<file path="src/rtl/rename_unit.sv">
// Register rename stage: speculative/committed RATs plus a circular free list.
// Ports: decode in_* (valid/ready), renamed out_*, ROB ret_*, flush, fl_count.
module rename_unit #(
    parameter  int ARCH_REGS = 32,
    parameter  int PHYS_REGS = 64,
    localparam int AREG_W    = $clog2(ARCH_REGS),
    localparam int PREG_W    = $clog2(PHYS_REGS)
) (
    input  logic              clk,
    input  logic              rstn,
    input  logic              in_valid,
    output logic              in_ready,
    input  logic [AREG_W-1:0] in_rs1,
    input  logic [AREG_W-1:0] in_rs2,
    input  logic [AREG_W-1:0] in_rd,
    input  logic              in_rd_wr,
    output logic              out_valid,
    output logic [PREG_W-1:0] out_ps1,
    output logic [PREG_W-1:0] out_ps2,
    output logic [PREG_W-1:0] out_pd,
    output logic [PREG_W-1:0] out_pd_old,
    output logic              out_pd_alloc,
    input  logic              ret_valid,
    input  logic [AREG_W-1:0] ret_rd,
    input  logic [PREG_W-1:0] ret_pd,
    input  logic [PREG_W-1:0] ret_pd_old,
    input  logic              flush,
    output logic [PREG_W:0]   fl_count
);

    localparam int FL_DEPTH = PHYS_REGS - ARCH_REGS;
    localparam int FL_W     = (FL_DEPTH > 1) ? $clog2(FL_DEPTH) : 1;
    localparam int CNT_W    = PREG_W + 1;

    typedef struct packed {
        logic            wrap;
        logic [FL_W-1:0] idx;
    } ptr_t;

    // Explicit wrap keeps the pointers correct for non power-of-2 depths.
    function automatic ptr_t inc(input ptr_t p);
        ptr_t r;
        if (p.idx == FL_W'(FL_DEPTH - 1)) begin
            r.idx  = '0;
            r.wrap = ~p.wrap;
        end else begin
            r.idx  = p.idx + 1'b1;
            r.wrap = p.wrap;
        end
        return r;
    endfunction

    logic [PREG_W-1:0] rat  [ARCH_REGS];
    logic [PREG_W-1:0] crat [ARCH_REGS];
    logic [PREG_W-1:0] fl   [FL_DEPTH];
    ptr_t head, tail, commit_head;

    logic fl_full, accept, alloc, ret_ok;
    ptr_t commit_nxt;

    always_comb begin
        if (head.wrap == tail.wrap)
            fl_count = CNT_W'(tail.idx) - CNT_W'(head.idx);
        else
            fl_count = CNT_W'(FL_DEPTH) + CNT_W'(tail.idx)
                     - CNT_W'(head.idx);
    end

    assign fl_full    = (fl_count == CNT_W'(FL_DEPTH));
    assign in_ready   = (fl_count != '0) && !flush;
    assign accept     = in_valid && in_ready;
    assign alloc      = accept && in_rd_wr && (in_rd != '0);
    assign ret_ok     = ret_valid && !fl_full;
    assign commit_nxt = ret_ok ? inc(commit_head) : commit_head;

    always_ff @(posedge clk or negedge rstn) begin
        if (!rstn) begin
            for (int i = 0; i < ARCH_REGS; i++) begin
                rat[i]  <= PREG_W'(i);
                crat[i] <= PREG_W'(i);
            end
            for (int k = 0; k < FL_DEPTH; k++)
                fl[k] <= PREG_W'(ARCH_REGS + k);
            head         <= '0;
            commit_head  <= '0;
            // Wrap bit set so the list reads as full out of reset.
            tail         <= '{wrap: 1'b1, idx: '0};
            out_valid    <= 1'b0;
            out_ps1      <= '0;
            out_ps2      <= '0;
            out_pd       <= '0;
            out_pd_old   <= '0;
            out_pd_alloc <= 1'b0;
        end else begin
            if (ret_ok) begin
                fl[tail.idx] <= ret_pd_old;
                tail         <= inc(tail);
                commit_head  <= commit_nxt;
                if (ret_rd != '0)
                    crat[ret_rd] <= ret_pd;
            end
            if (flush) begin
                // Restore includes this cycle's retire.
                for (int i = 1; i < ARCH_REGS; i++)
                    rat[i] <= (ret_ok && ret_rd == AREG_W'(i))
                            ? ret_pd : crat[i];
                head      <= commit_nxt;
                out_valid <= 1'b0;
            end else begin
                out_valid <= accept;
                if (accept) begin
                    out_ps1      <= rat[in_rs1];
                    out_ps2      <= rat[in_rs2];
                    out_pd_old   <= rat[in_rd];
                    out_pd       <= alloc ? fl[head.idx] : rat[in_rd];
                    out_pd_alloc <= alloc;
                end
                if (alloc) begin
                    rat[in_rd] <= fl[head.idx];
                    head       <= inc(head);
                end
            end
        end
    end

    ret_not_full: assert property (
        @(posedge clk) disable iff (!rstn) !(ret_valid && fl_full)
    );

endmodule

</file>
<file path="config.mk">
export PLATFORM = ihp-sg13g2
export DESIGN_NAME = rename_unit
export DESIGN_NICKNAME = d
export VERILOG_FILES = /design/src/rtl/rename_unit.sv
export SDC_FILE = /design/constraint.sdc
export NUM_CORES = 1
export LEC_CHECK = 0
export BUFFER_PORTS_ARGS = -buffer_cell sg13g2_buf_2
export CORE_ASPECT_RATIO = 0.7
export CORE_MARGIN = 24
export CORE_UTILIZATION = 44
export CTS_BUF_LIST = sg13g2_buf_2
export DETAILED_ROUTE_END_ITERATION = 12
export GPL_ROUTABILITY_DRIVEN = 0
export PLACE_DENSITY_LB_ADDON = 0.2
export SYNTH_ARGS = -nofsm -noshare
export SYNTH_HDL_FRONTEND = slang
export SYNTH_SLANG_ARGS = --single-unit
</file>
<file path="constraint.sdc">
create_clock -name clk -period 3.3 [get_ports clk]
set_input_delay 0.165 -clock clk [delete_from_list [all_inputs] [get_ports clk]]
set_output_delay 0.165 -clock clk [all_outputs]
set_load 0.1 [all_outputs]
</file>
==> results of run 1 <==
[routing by layer]
metal / vias to the layer above / global-route usage
Metal1: 12199 / -
Metal2: 12558 / 0.223
Metal3: 695 / 0.234
Metal4: 82 / 0.00166
Metal5: - / 0.00679
[flip-flops by register name (all words and copies together) (netlist names)]
| signal | flops |
|---|---|
| tail | 6 |
| rat | 186 |
| out_pd | 6 |
| out_ps1 | 6 |
| commit_head | 6 |
| crat | 186 |
| out_pd_alloc | 1 |
| out_ps2 | 6 |
| out_pd_old | 6 |
| out_valid | 1 |
| head | 6 |
| fl | 192 |
[cells by family (layout without fill, tap and decap cells)]
| logic type | after synthesis | after routing |
|---|---|---|
| flip-flops | 608 | 608 |
| AND/OR/NAND/NOR | 850 | 850 |
| other | 0 | 1 |
| AO/OA/AOI/OAI | 517 | 517 |
| XOR/XNOR | 27 | 27 |
| buffers and inverters | 537 | 987 |
| multiplexers | 523 | 523 |
[power groups by stage]
stage          Sequential [uW]  Combinational (uW)  Clock (uW)
5_1_grt                  14000                8240        3650
6_report                 13900                7810        3360
4_1_cts                  13900                7670        3290
3_3_place_gp             14000                7500           0
2_1_floorplan            13900                5310           0
3_5_place_dp             14000                7580           0
[area by class of cell]
class                   instances  area (um2)  area share
clock buffers                 205        1860      0.0292
diodes                          1        5.44   0.0000854
clock inverters                72         428     0.00672
flip-flops and latches        608       29800       0.467
inverters                     178         976      0.0153
repair buffers                532        4560      0.0716
multi-input cells            1917       26100       0.410
[placed cells by master (no fill, tap or decap), drive strengths merged, types with 8 or more instances in the layout]
cell type    instances
or2                  8
xor2                 8
o21ai              253
buf                686
nand3               82
dlygate4sd3         51
nand2b              25
nor2b               84
nor2               173
nand4               14
nand3b               8
mux4               192
nand2              333
inv                250
a221oi              72
a21oi               89
a22oi               73
a21o                30
dfrbpq             608
mux2               331
xnor2               19
nor3                73
and2                34
[metrics by stage]
step,power [uW],utilization
3_3_place_gp,21500,0.445
5_1_grt,25900,0.468
6_report,25100,0.468
3_5_place_dp,21600,0.445
4_1_cts,24800,0.467
2_1_floorplan,19300,-
[critical path: stages (launching register included)]
cell	delay, ns
dfrbpq_1	0.23
buf_1	0.18
nor2b_2	0.13
a221oi_1	0.29
or4_1	0.22
a21o_1	0.22
buf_1	0.18
buf_1	0.18
buf_1	0.19
nand4_1	0.47
mux2_1	0.25
dlygate4sd3_1	0.38
[worst max path at each step]
stage                        from   endpoint  slack [ns]  cells after the start
after floorplan           head[1]   in_ready        1.04                     11
after global placement    head[1]   rat[185]        0.47                     13
after detailed placement  head[1]    fl[107]        0.43                      9
after CTS                 head[1]   in_ready        0.20                     10
after global routing      head[1]  crat[176]        0.09                     10
final                     head[1]  crat[176]        0.23                     11
[repair_timing]
item | 4_1_cts | 5_1_grt
hold endpoints to repair | 277 | 29
hold buffers | 41 | 10
gates resized for setup | 0 | 1
setup buffers | 0 | 0
endpoints found under the setup margin | 0 | 1
==> results.toml, run 1 <==
[run_status]
outcome = "finished with violations"
violations = "max-fanout violations"

[floorplanning]
taps = 0
pin_count = 72
die_h_um = 359
initial_utilization = 0.448
die_x_um = 493
num_rows = 81
core_um2 = 136000
dieArea_um2 = 177000

[global_route]
grt_pass1_vias = 27036
grt_antenna_before_repair = 1
track_usage = 0.117
grt_max_degree = 17
overflow = 0
grt_pass1_wl_mm = 231

[logic_synthesis]
yosys.area.top_type = "dfrbpq_1"
ys_types = 40
synth_warnings = 1
ys_ff_latch = 608
synth_fp_nets = 3100
synth_xor_area_frac = 0.00643
synthFlopType = "dfrbpq_1"
synth_area_um2 = 60900
yosys.area_share.simple = 0.114
synth-compound-area-share = 0.0896
synth_top_cell_area_share = 0.489
synthTopCellsByCount = "dfrbpq_1 (608), nand2_1 (333), mux2_1 (331)"
ys_seq_area_frac = 0.489
synth.most_common_cell = "dfrbpq_1"
synth_comb_area_leader = "multiplexers"
synth_area_leaders = "dfrbpq_1 (49%), mux4_1 (12%), mux2_1 (9.9%)"
synth.avg_cell_area_um2 = 19.9
synthMuxAreaShare = 0.219
syn_inst = 3062

[route]
drtIter0Drc = 1535
dr_wl_metal3_mm = 89.8
routed.top_layer = "Metal5"
drt-wirelength-per-cell_um = 46.6
metal2_length_mm = 66.4
route.metal4.wl_mm = 4.40
num_vias = 25534
drcViolationCount = 0
viasPerCell = 7.27
totalWireLength_mm = 164
drtPass1Iterations = 4
ant_nets = 0

[power]
ir_worst_vdd_mv = 7.35
clkPwrFrac = 0.134
power_density_nw_per_um2 = 393
internal_power_uw = 17200
leakage_uw = 4.85
seq_power_share = 0.555
p_comb_frac = 0.311
p_sw_uw = 7820
p_sw_frac = 0.312

[min_path]
hold_end = "fl[89]"
hold_path_startpoint = "ret_pd_old[5]"
whs_path_depth = 4
hold_class = "in -> reg"

[critical_path]
r2r_end = "crat[176]"
critical_path_required_ns = 3.94
r2r_slack_ns = 0.23
critPathLaunchType = "flop"
critPathArrivalTime_ns = 3.71
cp_max_fo = 7
crit_type = "reg -> reg"
ff2ff_path_depth = 11
end_kind = "flop"
r2r-start = "head[1]"

[cells_and_area]
finish.net_count = 3466
syn2layout_area_growth_pct = 4.59
fin_cells = 3513
fin_area_um2 = 63700
num-fill-cells = 7831
layout-drive-gt1-share = 0.0965

[placed_design]
portBuffers = 71
dp_hpwl_mm = 129
place_ws_ns = 0.431
dpl.cell_count = 3184
placed_area_um2 = 60600

[sta]
worst_pin_slew_ns = 0.820
tns_ns = 0
hold_viol_final = 0
rsz0062_at_grt = "false"
holdWs_ns = 0.129
fmax_ghz = 0.326
min_period_ns = 3.07
drv_fanout = 1
fin_ws_ns = 0.230
slew_viol_final = 0
setup_viol = 0
fin_crit_sh = 0.930
fin_skew_ns = 0.0749
slew_headroom = 0.673

[clocking]
clock_latency_ns = 0.78
cts_tree = "built"
numClockSinks = 608
cts_root_buffer = "buf_2"
clk_pin_slew_worst_paths_ns = 0.06
numCtsBuffers = 191
htree_levels = 5
clock_path_buffers = 4

[job]
max_cap_viol_count = 0
(Power assumes the default switching activity.)
==> inputs of run 2 (changes only) <==
==> constraint.sdc (replaced) <==
create_clock -name clk -period 3.4 [get_ports clk]
set_input_delay 0.17 -clock clk [delete_from_list [all_inputs] [get_ports clk]]
set_output_delay 0.17 -clock clk [all_outputs]
set_load 0.1 [all_outputs]
==> run 2 against run 1 <==
Net effect: the run still ends with max-fanout violations unresolved; critical path depth is 2 lower; sequential share of layout area rose by 0.073 points; sequential power shrank 3%; clock skew up 0.011 ns; setup slack better by 0.058 ns; final cell count down 0.48%; critical path type is now reg -> out; largest cell class unchanged; largest power group unchanged; highest routed layer unchanged.
==> results.toml, run 2 (synthesis results as in run 1) <==
[run_status]
outcome = "finished with violations"
violations = "max-fanout violations"

[critical_path]
r2r-start = "tail[2]"
critPathLaunchType = "flop"
cp_max_fo = 8
critPathArrivalTime_ns = 2.94
r2r_slack_ns = 0.55
crit_type = "reg -> out"
critical_path_required_ns = 3.23
end_kind = "output pin"
critPathLaunch = "tail[2]"

[floorplanning]
num_rows = 81
dieArea_um2 = 177000
core_um2 = 136000
pin_count = 72
taps = 0
die_h_um = 359
die_x_um = 493
initial_utilization = 0.448

[route]
drcViolationCount = 0
drtPass1Iterations = 5
totalWireLength_mm = 162
drtIter0Drc = 1645
dr_wl_metal3_mm = 89.0
num_vias = 25512
metal2_length_mm = 65.3
ant_nets = 0
viasPerCell = 7.30
route.metal4.wl_mm = 4.93
drt-wirelength-per-cell_um = 46.4

[clocking]
numCtsBuffers = 188
cts_root_buffer = "buf_2"
htree_levels = 5
cts_setup_buffers = 0
clock_path_buffers = 4
clock_latency_ns = 0.77
cts_tree = "built"
clk_pin_slew_worst_paths_ns = 0.06
numClockSinks = 608

[sta]
slew_headroom = 0.700
holdWs_ns = 0.144
setup_viol = 0
rsz0062_at_grt = "false"
fin_crit_sh = 0.915
tns_ns = 0
hold_viol_final = 0
worst_pin_slew_ns = 0.751
fmax_ghz = 0.321
fin_ws_ns = 0.288
slew_viol_final = 0
fin_skew_ns = 0.0854
min_period_ns = 3.11
drv_fanout = 1

[placed_design]
portBuffers = 71
place_ws_ns = 0.583
placed_area_um2 = 60600
dp_hpwl_mm = 128

[cells_and_area]
antenna_cells = 0
num-fill-cells = 7793
regArea_um2 = 29800
largestRegisters = "fl x192, crat x186, rat x186"
multi_input_area_um2 = 26100
largest-register = "fl"
finish.net_count = 3464
layout_commonest_cell = "dfrbpq_1"
fin_area_um2 = 63600
layout-drive-gt1-share = 0.0953
largest_reg_flops = 192
layout_common_cells = "dfrbpq_1 (608), buf_1 (392), nand2_1 (333), mux2_1 (331), buf_2 (282)"
syn2layout_area_growth_pct = 4.43

[global_route]
grt_pass1_wl_mm = 230
overflow = 0
track_usage = 0.117
grt_antenna_before_repair = 1
grt_pass1_vias = 26872
grt_max_degree = 17

[power]
internal_power_uw = 16700
clkPwrFrac = 0.130
seq_power_share = 0.559
ir_worst_vdd_mv = 12.6
design_power_total_uw = 24200
p_comb_frac = 0.311
leakage_uw = 4.86
power_density_nw_per_um2 = 380
p_sw_uw = 7480
p_sw_frac = 0.309

[job]
max_cap_viol_count = 0

[min_path]
hold_path_startpoint = "ret_pd_old[5]"
hold_class = "in -> reg"
==> run 2: changes by cell type in the layout (fill, tap and decap cells not counted), sizes merged <==
cell and change:
buf -7, antennanp -1, inv -11, dlygate4sd3 +2
==> run 2: critical path, stage by stage (launching register included) <==
cell      delay [ns]
dfrbpq_1        0.24
inv_1           0.13
a221oi_1        0.38
o21ai_1         0.14
and3_1          0.12
nor3_2          0.40
inv_4           0.21
nor2_1          0.28
nor2_1          0.20
buf_16          0.13
==> run 2: final timing paths <==
check / endpoint / depth (start not counted)
hold reg to reg: commit_head[5] / 1
min in group asynchronous: rat[138] / 2
max in group asynchronous: out_ps2[2] / 7
setup reg to reg: fl[113] / 7
setup / recovery: in_ready / 9
hold / removal: fl[71] / 4
==> run 2: what timing repair did <==
action                    in CTS  in global routing
hold endpoints to repair     238                 25
gates resized for setup        0                  0
hold buffers                  43                 10
==> run 2: layer usage <==
| metal | part of all wire | vias to the layer above | global-route usage |
|---|---|---|---|
| Metal5 | 0.018 | - | 0.00660 |
| Metal4 | 0.030 | 74 | 0.00133 |
| Metal3 | 0.55 | 820 | 0.232 |
| Metal2 | 0.40 | 12439 | 0.223 |
| Metal1 | - | 12179 | - |
==> run 2: metrics by stage <==
| step | std cells | utilization |
|---|---|---|
| final | 3496 | 0.468 |
| after global routing | 3496 | 0.468 |
| after global placement | 3183 | 0.445 |
| after detailed placement | 3183 | 0.445 |
| after floorplan | 3062 | - |
| after CTS | 3486 | 0.466 |
==> run 2: power groups by stage <==
stage          Sequential [uW]  Combinational [uW]  Clock [uW]
6_report                 13500                7510        3140
5_1_grt                  13600                7930        3450
4_1_cts                  13500                7360        3090
3_5_place_dp             13600                7290           0
3_3_place_gp             13600                7200           0
2_1_floorplan            13500                5160           0
==> run 2: layout make-up <==
cell class / instances / share of cell area
flip-flops and latches: 608 / 0.468
inverters: 178 / 0.0153
clock buffers: 199 / 0.0284
repair buffers: 533 / 0.0722
multi-input cells: 1917 / 0.410
clock inverters: 61 / 0.00562
